--- config.mk ---
export PLATFORM = ihp-sg13g2
export DESIGN_NAME = parser_rule_ctrl
export DESIGN_NICKNAME = d
export VERILOG_FILES = /design/src/rtl/parser_rule_ctrl.sv
export SDC_FILE = /design/constraint.sdc
export NUM_CORES = 1
export LEC_CHECK = 0
export BUFFER_PORTS_ARGS = -buffer_cell sg13g2_buf_2
export CORE_MARGIN = 20
export CORE_UTILIZATION = 49
export CTS_CLUSTER_DIAMETER = 150
export DETAILED_ROUTE_END_ITERATION = 6
export PLACE_DENSITY = 0.82
export REMOVE_ABC_BUFFERS = 1
export SLEW_MARGIN = 20
export SYNTH_ARGS = -nofsm -noshare
export SYNTH_HDL_FRONTEND = slang
export SYNTH_SLANG_ARGS = --single-unit
--- constraint.sdc ---
create_clock -name i_clk -period 1.8 [get_ports i_clk]
set_input_delay 0.54 -clock i_clk [delete_from_list [all_inputs] [get_ports i_clk]]
set_output_delay 0.54 -clock i_clk [all_outputs]
set_load 0.02 [all_outputs]
--- src/rtl/parser_rule_ctrl.sv ---
// parser_rule_ctrl: configuration front-end for the Parser_Top rule bus.
// Replays a boot-time rule image from a config ROM, arbitrates it against
// single-word host reads/writes, and returns host read data with a timeout.
module parser_rule_ctrl #(
   parameter int unsigned ROM_AW     = 6,
   parameter int unsigned RD_TIMEOUT = 16
) (
   input  logic                i_clk,
   input  logic                i_rst_n,
   input  logic                i_boot_start,
   input  logic [ROM_AW:0]     i_boot_len,
   output logic                o_boot_busy,
   output logic                o_boot_done,
   output logic                o_rom_rden,
   output logic [ROM_AW-1:0]   o_rom_addr,
   input  logic [63:0]         i_rom_data,
   input  logic                i_host_valid,
   output logic                o_host_ready,
   input  logic                i_host_wr,
   input  logic [31:0]         i_host_addr,
   input  logic [31:0]         i_host_wdata,
   output logic                o_host_rvalid,
   output logic [31:0]         o_host_rdata,
   output logic                o_host_rerr,
   output logic                o_rule_wren,
   output logic                o_rule_rden,
   output logic [31:0]         o_rule_addr,
   output logic [31:0]         o_rule_wdata,
   input  logic                i_rule_rdata_valid,
   input  logic [31:0]         i_rule_rdata
);

   localparam int unsigned LEN_W = ROM_AW + 1;
   localparam int unsigned CNT_W = $clog2(RD_TIMEOUT + 1);

   typedef enum logic [1:0] {
      IDLE,
      BOOT_RD,
      BOOT_WR,
      HOST_RD_WAIT
   } state_e;

   state_e              state_q, state_d;
   logic [ROM_AW-1:0]   idx_q, idx_d;
   logic [LEN_W-1:0]    len_q, len_d;
   logic                pending_q, pending_d;
   logic [CNT_W-1:0]    cnt_q, cnt_d;

   logic                boot_busy_q, boot_busy_d;
   logic                boot_done_q, boot_done_d;
   logic                rom_rden_q, rom_rden_d;
   logic [ROM_AW-1:0]   rom_addr_q, rom_addr_d;
   logic                host_rvalid_q, host_rvalid_d;
   logic [31:0]         host_rdata_q, host_rdata_d;
   logic                host_rerr_q, host_rerr_d;
   logic                rule_wren_q, rule_wren_d;
   logic                rule_rden_q, rule_rden_d;
   logic [31:0]         rule_addr_q, rule_addr_d;
   logic [31:0]         rule_wdata_q, rule_wdata_d;

   logic                boot_active;
   logic                last_entry;
   logic [LEN_W-1:0]    eff_len;

   assign o_host_ready  = (state_q == IDLE) && !pending_q && !i_boot_start;

   assign o_boot_busy   = boot_busy_q;
   assign o_boot_done   = boot_done_q;
   assign o_rom_rden    = rom_rden_q;
   assign o_rom_addr    = rom_addr_q;
   assign o_host_rvalid = host_rvalid_q;
   assign o_host_rdata  = host_rdata_q;
   assign o_host_rerr   = host_rerr_q;
   assign o_rule_wren   = rule_wren_q;
   assign o_rule_rden   = rule_rden_q;
   assign o_rule_addr   = rule_addr_q;
   assign o_rule_wdata  = rule_wdata_q;

   // Next-state and next-output computation for the boot/host sequencer.
   always_comb begin
      state_d       = state_q;
      idx_d         = idx_q;
      len_d         = len_q;
      pending_d     = pending_q;
      cnt_d         = cnt_q;
      boot_done_d   = 1'b0;
      rom_rden_d    = 1'b0;
      rom_addr_d    = rom_addr_q;
      host_rvalid_d = 1'b0;
      host_rdata_d  = host_rdata_q;
      host_rerr_d   = host_rerr_q;
      rule_wren_d   = 1'b0;
      rule_rden_d   = 1'b0;
      rule_addr_d   = rule_addr_q;
      rule_wdata_d  = rule_wdata_q;
      eff_len       = '0;

      boot_active = (state_q == BOOT_RD) || (state_q == BOOT_WR);
      last_entry  = (({1'b0, idx_q} + LEN_W'(1)) == len_q);

      // Only the first start of a pending/active load is remembered.
      if (i_boot_start && !pending_q && !boot_active) begin
         pending_d = 1'b1;
         len_d     = i_boot_len;
      end

      case (state_q)
         IDLE: begin
            if (pending_q || i_boot_start) begin
               // A start seen in IDLE is served in the same cycle, so the
               // pending flag never outlives this decision.
               eff_len   = pending_q ? len_q : i_boot_len;
               pending_d = 1'b0;
               if (eff_len == '0) begin
                  boot_done_d = 1'b1;
               end else begin
                  idx_d      = '0;
                  rom_rden_d = 1'b1;
                  rom_addr_d = '0;
                  state_d    = BOOT_RD;
               end
            end else if (i_host_valid) begin
               rule_addr_d = i_host_addr;
               if (i_host_wr) begin
                  rule_wren_d  = 1'b1;
                  rule_wdata_d = i_host_wdata;
               end else begin
                  rule_rden_d = 1'b1;
                  cnt_d       = '0;
                  state_d     = HOST_RD_WAIT;
               end
            end
         end
         BOOT_RD: begin
            state_d = BOOT_WR;
         end
         BOOT_WR: begin
            if (i_rom_data[63:32] == '1) begin
               boot_done_d = 1'b1;
               state_d     = IDLE;
            end else begin
               rule_wren_d  = 1'b1;
               rule_addr_d  = i_rom_data[63:32];
               rule_wdata_d = i_rom_data[31:0];
               if (last_entry) begin
                  boot_done_d = 1'b1;
                  state_d     = IDLE;
               end else begin
                  idx_d      = idx_q + ROM_AW'(1);
                  rom_rden_d = 1'b1;
                  rom_addr_d = idx_q + ROM_AW'(1);
                  state_d    = BOOT_RD;
               end
            end
         end
         HOST_RD_WAIT: begin
            if (i_rule_rdata_valid) begin
               host_rvalid_d = 1'b1;
               host_rdata_d  = i_rule_rdata;
               host_rerr_d   = 1'b0;
               state_d       = IDLE;
            end else if (cnt_q == CNT_W'(RD_TIMEOUT - 1)) begin
               host_rvalid_d = 1'b1;
               host_rdata_d  = '0;
               host_rerr_d   = 1'b1;
               state_d       = IDLE;
            end else begin
               cnt_d = cnt_q + CNT_W'(1);
            end
         end
         default: state_d = IDLE;
      endcase

      boot_busy_d = pending_d || (state_d == BOOT_RD) || (state_d == BOOT_WR);
   end

   // State and registered outputs; reset aborts any load or read silently.
   always_ff @(posedge i_clk or negedge i_rst_n) begin
      if (!i_rst_n) begin
         state_q       <= IDLE;
         idx_q         <= '0;
         len_q         <= '0;
         pending_q     <= 1'b0;
         cnt_q         <= '0;
         boot_busy_q   <= 1'b0;
         boot_done_q   <= 1'b0;
         rom_rden_q    <= 1'b0;
         rom_addr_q    <= '0;
         host_rvalid_q <= 1'b0;
         host_rdata_q  <= '0;
         host_rerr_q   <= 1'b0;
         rule_wren_q   <= 1'b0;
         rule_rden_q   <= 1'b0;
         rule_addr_q   <= '0;
         rule_wdata_q  <= '0;
      end else begin
         state_q       <= state_d;
         idx_q         <= idx_d;
         len_q         <= len_d;
         pending_q     <= pending_d;
         cnt_q         <= cnt_d;
         boot_busy_q   <= boot_busy_d;
         boot_done_q   <= boot_done_d;
         rom_rden_q    <= rom_rden_d;
         rom_addr_q    <= rom_addr_d;
         host_rvalid_q <= host_rvalid_d;
         host_rdata_q  <= host_rdata_d;
         host_rerr_q   <= host_rerr_d;
         rule_wren_q   <= rule_wren_d;
         rule_rden_q   <= rule_rden_d;
         rule_addr_q   <= rule_addr_d;
         rule_wdata_q  <= rule_wdata_d;
      end
   end

endmodule

Word level (Yosys, flattened, before mapping)
Cells that the tools add are included.
{ "op_classes": {"add_sub_neg": 3, "mul": 0, "n_div": 0, "order_cmp": 0, "eq_ne": 18, "shift": 0, "muxes": 59, "bitwise_logic": 0, "n_reduce_logical": 21} }
{ "ops": {"columns": ["op", "n"], "rows": [
  ["32-bit two-way mux", 9],
  ["32-bit case mux with 2 select lines", 2],
  ["32-bit == test, second input constant", 1],
  ["1-bit two-way mux", 26],
  ["5-bit two-way mux", 5],
  ["6-bit two-way mux", 4],
  ["2-bit inequality test, second input constant", 9],
  ["2-bit two-way mux", 6],
  ["6-bit case mux with 2 select lines", 1],
  ["5-bit case mux with 2 select lines", 1],
  ["5-bit AND reduction", 2],
  ["2-bit case mux with 4 select lines", 1],
  ["6-bit by 1-bit adder with 7-bit output, second input constant", 1],
  ["7-bit == test", 1],
  ["7-bit zero test", 1],
  ["7-bit two-way mux", 1],
  ["6-bit by 1-bit adder with 6-bit output, second input constant", 1],
  ["2-bit == test, second input constant", 3],
  ["1-bit case mux with 2 select lines", 3],
  ["6-bit AND reduction", 1],
  ["2-bit nonzero test", 3],
  ["5-bit by 1-bit adder with 5-bit output, second input constant", 1],
  ["5-bit by 4-bit == test with 1-bit output, second input constant", 1],
  ["2-bit by 1-bit == test with 1-bit output, second input constant", 2],
  ["other kinds (7)", 15]
]} }
{ "totals": {"regBits": 124, "latchBits": 0, "mem_bits_rw": 0, "rom_bits": 0, "input_bits": 173, "output_inout_bits": 110, "wordCells": 116, "mem_count": 0} }

Logic depth before layout (Yosys ltp)
Gate-level depths: netlist (run 1).
{ "depth": {"word_depth": 9, "depth_mapped": 9, "ltp_nobuf": 6} }

Worst setup path after synthesis (run 1)
Ideal clock, no wire load.
{ "synth_path": {"kind": "input to register", "start": "input port i_rom_data[62]", "end": "register rule_wdata_q[10], in the netlist o_rule_wdata[10]", "setup_time_ns": 0.122, "t_arrival_ns": 1.510, "t_required_ns": 1.678, "path_slack_ns": 0.168, "cell_stages": 9, "n_path_buf": 3, "path_cell_list": "nand4_1 nor4_2 and2_2 buf_8 nand2b_2 a21o_2 buf_16 buf_16 mux2_1"} }
{ "synth_via": {"elab_chain_cells": 3} }
{ "synth_rtl": {"columns": ["element", "line", "source"], "rows": [
  ["start, declared", "16", "input logic [63:0] i_rom_data,"],
  ["32-bit == test", "138", "if (i_rom_data[63:32] == '1) begin"],
  ["2-bit inequality test (no line)", null, null],
  ["5-bit AND reduction (no line)", null, null],
  ["end signal, assigned", "212", "rule_wdata_q <= rule_wdata_d;"],
  ["end, declared", "59", "logic [31:0] rule_wdata_q, rule_wdata_d;"]
]} }
No other way between the ends.
A chain may end at the register's enable or synchronous reset.

==> impl_metrics.json, run 1 <==
{
  "status": "complete, but fails checks",
  "failed_checks": "max-fanout violations",
  "h-tree-depth": 5,
  "path_delay_family": "simple AND/OR/NAND/NOR gates",
  "grt_pass1_vias": 5503,
  "power_w": 0.0143,
  "nets": 1048,
  "fp-row-count": 38,
  "hold_path_class": "flip-flop to flip-flop",
  "synth.ff_latch_count": 124,
  "root_buffer": "buf_8",
  "synth_most_common_cell": "mux2_1",
  "period_needed_ps": 1590,
  "synth_top_area_cell": "dfrbpq_1",
  "clock-sinks": 124,
  "grt_max_degree": 17,
  "cts_tree": "built",
  "cts_hold_buf": 0,
  "syn2layout_area_growth_pct": 38.9,
  "port_buffers": 282,
  "critPathMaxStageDelay_ps": 290,
  "synth.top_cell.area_share_pct": 55.2,
  "avgSynthCellArea_um2": 21.9,
  "clkTransAtPathRegs_ps": 30,
  "dieArea_um2": 36000,
  "fmax_ghz": 0.628,
  "vias": 5291,
  "cpMostUsedCell": "nand3_1",
  "slew_violations": 0,
  "rsz0062_at_grt": "no",
  "end_kind": "flip-flop",
  "leakage_nw": 533,
  "place_congestion": 0.629,
  "hold_violations": 0,
  "powerDensity_nw_per_um2": 937,
  "antenna_left": 0,
  "crit_buf_inv": 0,
  "worstPathRequired_ps": 2020,
  "critPathMaxFanout": 8,
  "drtIter0Drc": 265,
  "synthesis.area_um2": 11000,
  "initial_core_util_pct": 51.3,
  "layout-drive-gt1-share_pct": 41.2,
  "setup_slack_ps": 209,
  "path_class": "flip-flop to flip-flop",
  "worstPathCellList": "nand3_1 -> nor4_1 -> or3_1 -> nand3_1 -> nor2b_1 -> nor3_1",
  "slew_headroom_pct": 86.7,
  "clkLatencyLatePin_ps": 360,
  "wirelength_um": 28800,
  "setup_tns_ps": 0,
  "core_um2": 21400,
  "postCtsResizedCells": 0,
  "post-place-ws_ps": -97.2,
  "ys_top_cells_by_count": "132 x mux2_1, 124 x dfrbpq_1, 48 x inv_1",
  "synth.area.top_cells": "dfrbpq_1 55%, mux2_1 22%, a22oi_1 3.7%",
  "seq_area_frac_synth_pct": 55.2,
  "clock_path_buffers": 3,
  "dpl_cell_area_um2": 13800,
  "grt_pass1_wl_um": 42800,
  "final_util_pct": 71.3,
  "dr.pass1.iters": 5,
  "final.period_utilization_pct": 88.4,
  "yosys_most_used_dff": "dfrbpq_1",
  "worst_pin_slew_ps": 332,
  "wl_per_cell_um": 32.9,
  "slowest_stage": "nand3_1",
  "antenna_found_initial": 0,
  "diodes": 0,
  "taps": 0,
  "hpwl_um": 23100,
  "drv_cap": 0,
  "drc": 0,
  "yosys_warnings": 1,
  "grt_use_total_pct": 10.6,
  "num_io_pins": 283,
  "gr-total-overflow": 0,
  "drv_fanout": 1,
  "arrival_ps": 1810,
  "crit_path_start": "o_rom_addr[1]",
  "hold_start": "cnt_q[4]",
  "die_h_um": 190,
  "finalSetupViolCount": 0,
  "fin_area_um2": 15300,
  "start_kind": "flip-flop",
  "nFillCells": 906,
  "finalClockSkew_ps": 9.72,
  "max-vdd-ir-drop_v": 0.0149,
  "ys_types": 34,
  "postCtsSetupBuffers": 0,
  "die-width_um": 190,
  "netlist_instances": 502,
  "viasPerCell": 6.03,
  "cts_made_buffers": 49,
  "reg2reg_from": "o_rom_addr[1]"
}
==> tightest hold or removal path, delay by kind of cell (launching register included) <==
family,cells,cell delay [ps]
AO/OA/AOI/OAI,1,40
buffers and inverters,1,30
flip-flops,1,170
==> through the flow <==
stage	hold slack, ps	instances
after floorplan	253	464
after global placement	265	818
after detailed placement	270	824
after CTS	278	877
after global routing	301	877
final	274	877
==> where the power goes <==
part	switching (W)	internal [W]
Clock	0.00105	0.00263
Combinational	0.00224	0.00234
Sequential	0.000529	0.00552
Total	0.00382	0.0105
==> logic make-up (layout without fill, tap and decap cells) <==
group           Yosys count  after routing  share of synthesized area, %
xor+xnor                  2              2                         0.264
buf+inv                  86            461                          8.00
compound gates           64             64                          6.06
flops                   124            124                          55.2
mux                     136            136                          22.5
simple gates             90             90                          7.95
==> path summary, 6_finish.rpt <==
kind	to	slack, ps	cells past startpoint
min in group asynchronous	o_rom_addr[2]	570	2
max in group asynchronous	o_host_rdata[2]	750	4
worst min-delay path	cnt_q[4]	270	2
worst max register to register	o_boot_done	210	6
worst max-delay path	o_boot_done	210	6
worst min register to register	cnt_q[4]	270	2
==> layer usage <==
| metal | vias up | part of all wire [%] | global-route usage, % | routed length, um |
|---|---|---|---|---|
| Metal5 | - | 0 | 0 | 0 |
| Metal2 | 2500 | 53 | 27.5 | 15200 |
| Metal1 | 2628 | - | - | - |
| Metal4 | 0 | 3.7 | 0.148 | 1060 |
| Metal3 | 163 | 43 | 16.0 | 12500 |
==> final cells by class <==
cell class / count / area, um2 / area share [%]
Clock buffer: 49 / 1500 / 9.84
Clock inverter: 4 / 21.8 / 0.142
Inverter: 48 / 261 / 1.71
Multi-Input combinational cell: 292 / 4050 / 26.5
Sequential cell: 124 / 6070 / 39.8
Timing Repair Buffer: 360 / 3370 / 22.1
==> state kept, by name, summed over array words and instances (netlist names), 2 cells and up <==
name,flops
o_host_rdata,32
o_rule_addr,32
state_q,2
cnt_q,5
len_q,7
o_rule_wdata,32
o_rom_addr,6
==> placed cells by master, fill, tap and decap left out, drive strengths merged <==
cell / instances
nor4: 9
and4: 1
nand4: 14
a21oi: 9
and2: 2
and3: 3
buf: 409
nand3: 6
nand3b: 1
a22oi: 38
o21ai: 13
a221oi: 1
dfrbpq: 124
xnor2: 2
nand2: 17
a21o: 3
mux2: 136
or4: 2
nand2b: 10
inv: 52
or3: 1
nor2b: 4
or2: 2
nor3: 9
nor2: 9
(Power assumes the default switching activity.)
==> run 2: changes to the inputs <==
- CORE_UTILIZATION: 49 -> 50
- CTS_BUF_LIST: not set -> sg13g2_buf_8
- PLACE_DENSITY: 0.82 -> 0.83
==> run 2 against run 1 <==
  * The run still ends with max-fanout violations unresolved
  * Combinational power down 2%
  * Critical path type is now input port to primary output
  * Clock power fell by 20%
  * Sequential power about the same
  * Wire length increased by 0.85%
  * Global-route usage grew 0.29 points
  * Fmax shrank 6.2%
  * Cell count grew 0.11%
  * Largest power group unchanged
==> impl_metrics.json, run 2 (synthesized netlist as in run 1, its figures left out) <==
{
  "multi_input_area_um2": 4050,
  "cts_made_buffers": 49,
  "wl_per_cell_um": 33.1,
  "drtIter0Drc": 278,
  "clkLatencyLatePin_ps": 300,
  "nets": 1049,
  "core_um2": 21200,
  "die-width_um": 188,
  "dp_cells": 825,
  "cts_hold_buf": 0,
  "vias": 5202,
  "nFillCells": 922,
  "final_cell_mix": "290 x buf_2, 132 x mux2_1, 124 x dfrbpq_1, 61 x buf_1, 56 x buf_8",
  "wl_metal2_um": 15700,
  "worstPathRequired_ps": 1260,
  "critPathMaxFanout": 4,
  "route.metal4.wl_um": 948,
  "worst_pin_slew_ps": 298,
  "clkTransAtPathRegs_ps": 30,
  "start_kind": "input port",
  "failed_checks": "max-fanout violations",
  "layout_commonest_cell": "buf_2",
  "max-vdd-ir-drop_v": 0.00891,
  "syn2layout_area_growth_pct": 34.9,
  "hold_violations": 0,
  "end_kind": "primary output",
  "num_io_pins": 283,
  "initial_core_util_pct": 51.8,
  "powerDensity_nw_per_um2": 907,
  "drc": 0,
  "taps": 0,
  "fmax_ghz": 0.589,
  "dpl_cell_area_um2": 13700,
  "arrival_ps": 1160,
  "drv_cap": 0,
  "period_needed_ps": 1700,
  "path_class": "input port to primary output",
  "gr-total-overflow": 0,
  "antenna_found_initial": 0,
  "leakage_nw": 534,
  "slew_headroom_pct": 88.1,
  "seq_area_um2": 6070,
  "grt_use_total_pct": 10.9,
  "grt_pass1_vias": 5473,
  "grt_pass1_wl_um": 43000,
  "finalClockSkew_ps": 5.59,
  "clock-sinks": 124,
  "slew_violations": 0,
  "fin_area_um2": 14800,
  "status": "complete, but fails checks",
  "final_cells": 878,
  "die_h_um": 188,
  "grt_max_degree": 17,
  "fp-row-count": 38,
  "layout-drive-gt1-share_pct": 40.8,
  "hpwl_um": 23100,
  "postCtsSetupBuffers": 0,
  "place_congestion": 0.660,
  "drv_fanout": 1,
  "antenna_left": 0,
  "finalSetupViolCount": 0,
  "hold_path_class": "flip-flop to flip-flop",
  "final.period_utilization_pct": 94.3,
  "diodes": 0,
  "wl_metal3_um": 12400,
  "viasPerCell": 5.92,
  "cts_tree": "built",
  "wirelength_um": 29100,
  "clock_path_buffers": 3,
  "dieArea_um2": 35500,
  "postCtsResizedCells": 0,
  "port_buffers": 282,
  "dr.pass1.iters": 4,
  "h-tree-depth": 5,
  "rsz0062_at_grt": "no",
  "root_buffer": "buf_8"
}
[run 2: cell count changes in the layout (fill, tap and decap cells not counted), sizes merged]
cell	previous run	this run
buf	409	410
[run 2: worst max-delay path, cell delays in order]
cell and delay [ps]:
buf_2 70, nor2_1 150, inv_1 80, nor3_1 160, buf_2 150
[run 2: final timing paths]
| check | end | start | slack (ps) | cells after the start |
|---|---|---|---|---|
| setup / recovery | o_host_ready | i_boot_start | 100 | 5 |
| hold / removal | cnt_q[4] | cnt_q[4] | 300 | 2 |
| setup reg to reg | o_rom_addr[1] | o_rom_addr[1] | 300 | 7 |
| hold reg to reg | cnt_q[4] | cnt_q[4] | 300 | 2 |
| max in group asynchronous | o_host_rdata[4] | i_rst_n | 800 | 3 |
| min in group asynchronous | len_q[5] | i_rst_n | 630 | 2 |
[run 2: routing by layer]
| layer | track usage (%) | vias up | part of all wire (%) |
|---|---|---|---|
| Metal1 | - | 2636 | - |
| Metal2 | 27.9 | 2430 | 54 |
| Metal3 | 16.5 | 134 | 43 |
| Metal4 | 0.326 | 2 | 3.3 |
| Metal5 | 0 | - | 0.0034 |
[run 2: layout make-up]
type | count | share of cell area (%)
sequential | 124 | 40.9
multi-input combinational | 292 | 27.3
timing repair buffer | 361 | 22.1
clock buffer | 49 | 7.79
inverter | 48 | 1.76
clock inverter | 4 | 0.147
[run 2: power breakdown]
part	total [W]	switching, W	internal [W]
sequential	0.00604	0.000521	0.00552
combinational	0.00448	0.00222	0.00226
clock	0.00294	0.000949	0.00199
total	0.0135	0.00369	0.00978
[run 2: stage by stage]
step / hold slack [ps] / TNS [ps] / setup slack [ps] / utilization, % / total power, W
2_1_floorplan: 253 / -39830 / -635 / - / 0.00879
3_5_place_dp: 298 / -2130 / -99.7 / 64.3 / 0.0105
5_1_grt: 323 / 0 / 45.1 / 69.9 / 0.0140
6_report: 295 / 0 / 103 / 69.9 / 0.0135
3_3_place_gp: 264 / -1180 / -50.8 / 64.3 / 0.0103
4_1_cts: 306 / 0 / 119 / 69.9 / 0.0135
==> run 3: changes to the inputs <==
- ABC_AREA: not set -> 1
- SETUP_SLACK_MARGIN: not set -> 0.5
==> run 3 against run 2 <==
  * The run still ends with max-fanout violations unresolved
  * Via count grew 27%
  * First-iteration DRC count grew 83%
  * Sequential share of layout area shrank 4.6 points
  * Wire length increased by 18%
  * Combinational power fell by 88%
  * Core utilization rose by 9.4 points
  * Register-to-register slack better by 20 ps
  * Largest cell class unchanged
  * Clock power hardly changed
==> impl_metrics.json, run 3 <==
{
  "status": "complete, but fails checks",
  "failed_checks": "max-fanout violations",
  "viasPerCell": 5.85,
  "final_cell_mix": "294 x buf_2, 121 x dfrbpq_1, 99 x o21ai_1, 82 x nand2_1, 73 x buf_8",
  "finalClockSkew_ps": 6.73,
  "antenna_left": 0,
  "max-vdd-ir-drop_v": 0.00722,
  "syn2layout_area_growth_pct": 54.3,
  "end_kind": "flip-flop",
  "cpMostUsedCell": "nand2_1",
  "grt_max_degree": 17,
  "die-width_um": 187,
  "final_util_pct": 79.3,
  "nets": 1297,
  "path_class": "flip-flop to flip-flop",
  "synth.area.top_cells": "dfrbpq_1 56%, nand2_1 8.8%, o21ai_1 8.3%",
  "clkTransAtPathRegs_ps": 20,
  "path_delay_family": "simple AND/OR/NAND/NOR gates",
  "hold_violations": 0,
  "synth.top_cell.area_share_pct": 56.0,
  "ys_top_cells_by_count": "131 x nand2_1, 124 x dfrbpq_1, 99 x o21ai_1",
  "place_congestion": 0.616,
  "multi_input_area_um2": 4440,
  "dieArea_um2": 35100,
  "grt_use_total_pct": 12.0,
  "clkLatencyLatePin_ps": 300,
  "layout-drive-gt1-share_pct": 45.2,
  "layout_commonest_cell": "buf_2",
  "synth_most_common_cell": "nand2_1",
  "comb_power_share_pct": 7.1,
  "slew_violations": 0,
  "netlist_instances": 709,
  "worstPathCellList": "nand2_2 -> buf_1 -> nand2_1 -> nand2_1 -> nand3_1 -> nor2_1 -> nand2_1 -> nor2_2 -> nand4_1 -> nand2_2 -> buf_8 -> nand2_2 -> nand2_1",
  "drtIter0Drc": 510,
  "synth.ff_latch_count": 124,
  "cts_hold_buf": 0,
  "num_io_pins": 283,
  "pwr-share-seq_pct": 52.3,
  "port_buffers": 282,
  "seq_area_frac_synth_pct": 56.0,
  "rsz0062_at_grt": "yes",
  "worst_pin_slew_ps": 255,
  "cts_tree": "built",
  "clock-sinks": 124,
  "worstPathRequired_ps": 1970,
  "clock_path_buffers": 3,
  "taps": 0,
  "hpwl_um": 23500,
  "p_switching_w": 0.00127,
  "ys_types": 23,
  "critPathMaxStageDelay_ps": 220,
  "wirelength_um": 34300,
  "antenna_found_initial": 0,
  "wl_per_cell_um": 30.5,
  "p_clk_share_pct": 40.6,
  "vias": 6586,
  "root_buffer": "buf_8",
  "h-tree-depth": 5,
  "start_kind": "flip-flop",
  "grt_pass1_wl_um": 47400,
  "drc": 0,
  "cts_made_buffers": 49,
  "nFillCells": 780,
  "avgSynthCellArea_um2": 15.3,
  "dr.pass1.iters": 4,
  "yosys_most_used_dff": "dfrbpq_1",
  "critPathMaxFanout": 7,
  "die_h_um": 187,
  "drv_fanout": 1,
  "initial_core_util_pct": 51.4,
  "arrival_ps": 1650,
  "synthesis.area_um2": 10800,
  "fmax_ghz": 0.677,
  "yosys_warnings": 1,
  "hold_path_class": "flip-flop to flip-flop",
  "leakage_nw": 454,
  "period_needed_ps": 1480,
  "final.period_utilization_pct": 82.0,
  "powerDensity_nw_per_um2": 434,
  "swShare_pct": 17.4,
  "drv_cap": 0,
  "whs_ps": 274,
  "slew_headroom_pct": 89.8,
  "core_um2": 21100,
  "grt_pass1_vias": 6265,
  "crit_buf_inv": 2,
  "seq_area_um2": 6080,
  "cellInternalPower_w": 0.00600,
  "fp-row-count": 38,
  "gr-total-overflow": 0,
  "diodes": 0,
  "finalSetupViolCount": 0,
  "slowest_stage": "dfrbpq_2",
  "synth_top_area_cell": "dfrbpq_1"
}
[run 3: worst register-to-register path: cells and delay by family (launching register included)]
kind	cells	stage delay [ps]
and+or+nand+nor	11	960
DFF	1	220
buffers and inverters	2	200
[run 3: cell type report]
cell class / count / area share [%]
repair buffers: 405 / 27.7
clock inverters: 4 / 0.130
multi-input cells: 473 / 26.5
clock buffers: 49 / 6.91
flip-flops and latches: 124 / 36.4
inverters: 71 / 2.37
[run 3: power groups by stage]
stage          sequential [W]  combinational (W)  clock [W]
2_1_floorplan         0.00387           0.000104          0
3_3_place_gp          0.00380           0.000453          0
3_5_place_dp          0.00381           0.000461          0
4_1_cts               0.00379           0.000489    0.00294
5_1_grt               0.00380           0.000555    0.00310
6_report              0.00380           0.000518    0.00295
[run 3: routing by layer]
metal / up-vias / global-route usage (%) / routed length [um]
Metal2: 3088 / 32.5 / 19400
Metal1: 3220 / - / -
Metal4: 2 / 0.342 / 1760
Metal3: 276 / 17.2 / 13200
Metal5: - / 0 / 25
[run 3: final timing paths]
| kind | start | end | slack [ps] | cells past startpoint |
|---|---|---|---|---|
| max | o_rom_addr[0] | o_rom_addr[4] | 320 | 13 |
| min | cnt_q[4] | cnt_q[4] | 270 | 2 |
| max reg2reg | o_rom_addr[0] | o_rom_addr[4] | 320 | 13 |
| min reg2reg | cnt_q[4] | cnt_q[4] | 270 | 2 |
| max in group asynchronous | i_rst_n | o_host_rdata[12] | 780 | 3 |
| min in group asynchronous | i_rst_n | o_host_rdata[28] | 620 | 2 |
[run 3: timing repair]
| item | 4_1_cts | 5_1_grt |
|---|---|---|
| setup endpoints to repair | 95 | 103 |
| setup buffers | 12 | 19 |
| gates resized for setup | 161 | 54 |
| pin swaps | 10 | 15 |
[run 3: logic make-up after synthesis]
| family | share of synthesized area [%] |
|---|---|
| simple gates | 21.8 |
| compound gates | 14.6 |
| flops | 56.0 |
| buf+inv | 7.00 |
| xor+xnor | 0.268 |
| mux | 0.335 |
[run 3: metrics by stage]
stage | setup WS [ps] | cells | instance area (um2) | total power (W) | setup TNS (ps)
3_3_place_gp | -40.5 | 1042 | 13800 | 0.00426 | -397
5_1_grt | 205 | 1126 | 16700 | 0.00746 | 0
4_1_cts | 340 | 1107 | 16200 | 0.00722 | 0
3_5_place_dp | -81.7 | 1042 | 13800 | 0.00427 | -911
6_report | 324 | 1126 | 16700 | 0.00726 | 0
2_1_floorplan | -2150 | 668 | 10500 | 0.00397 | -146110
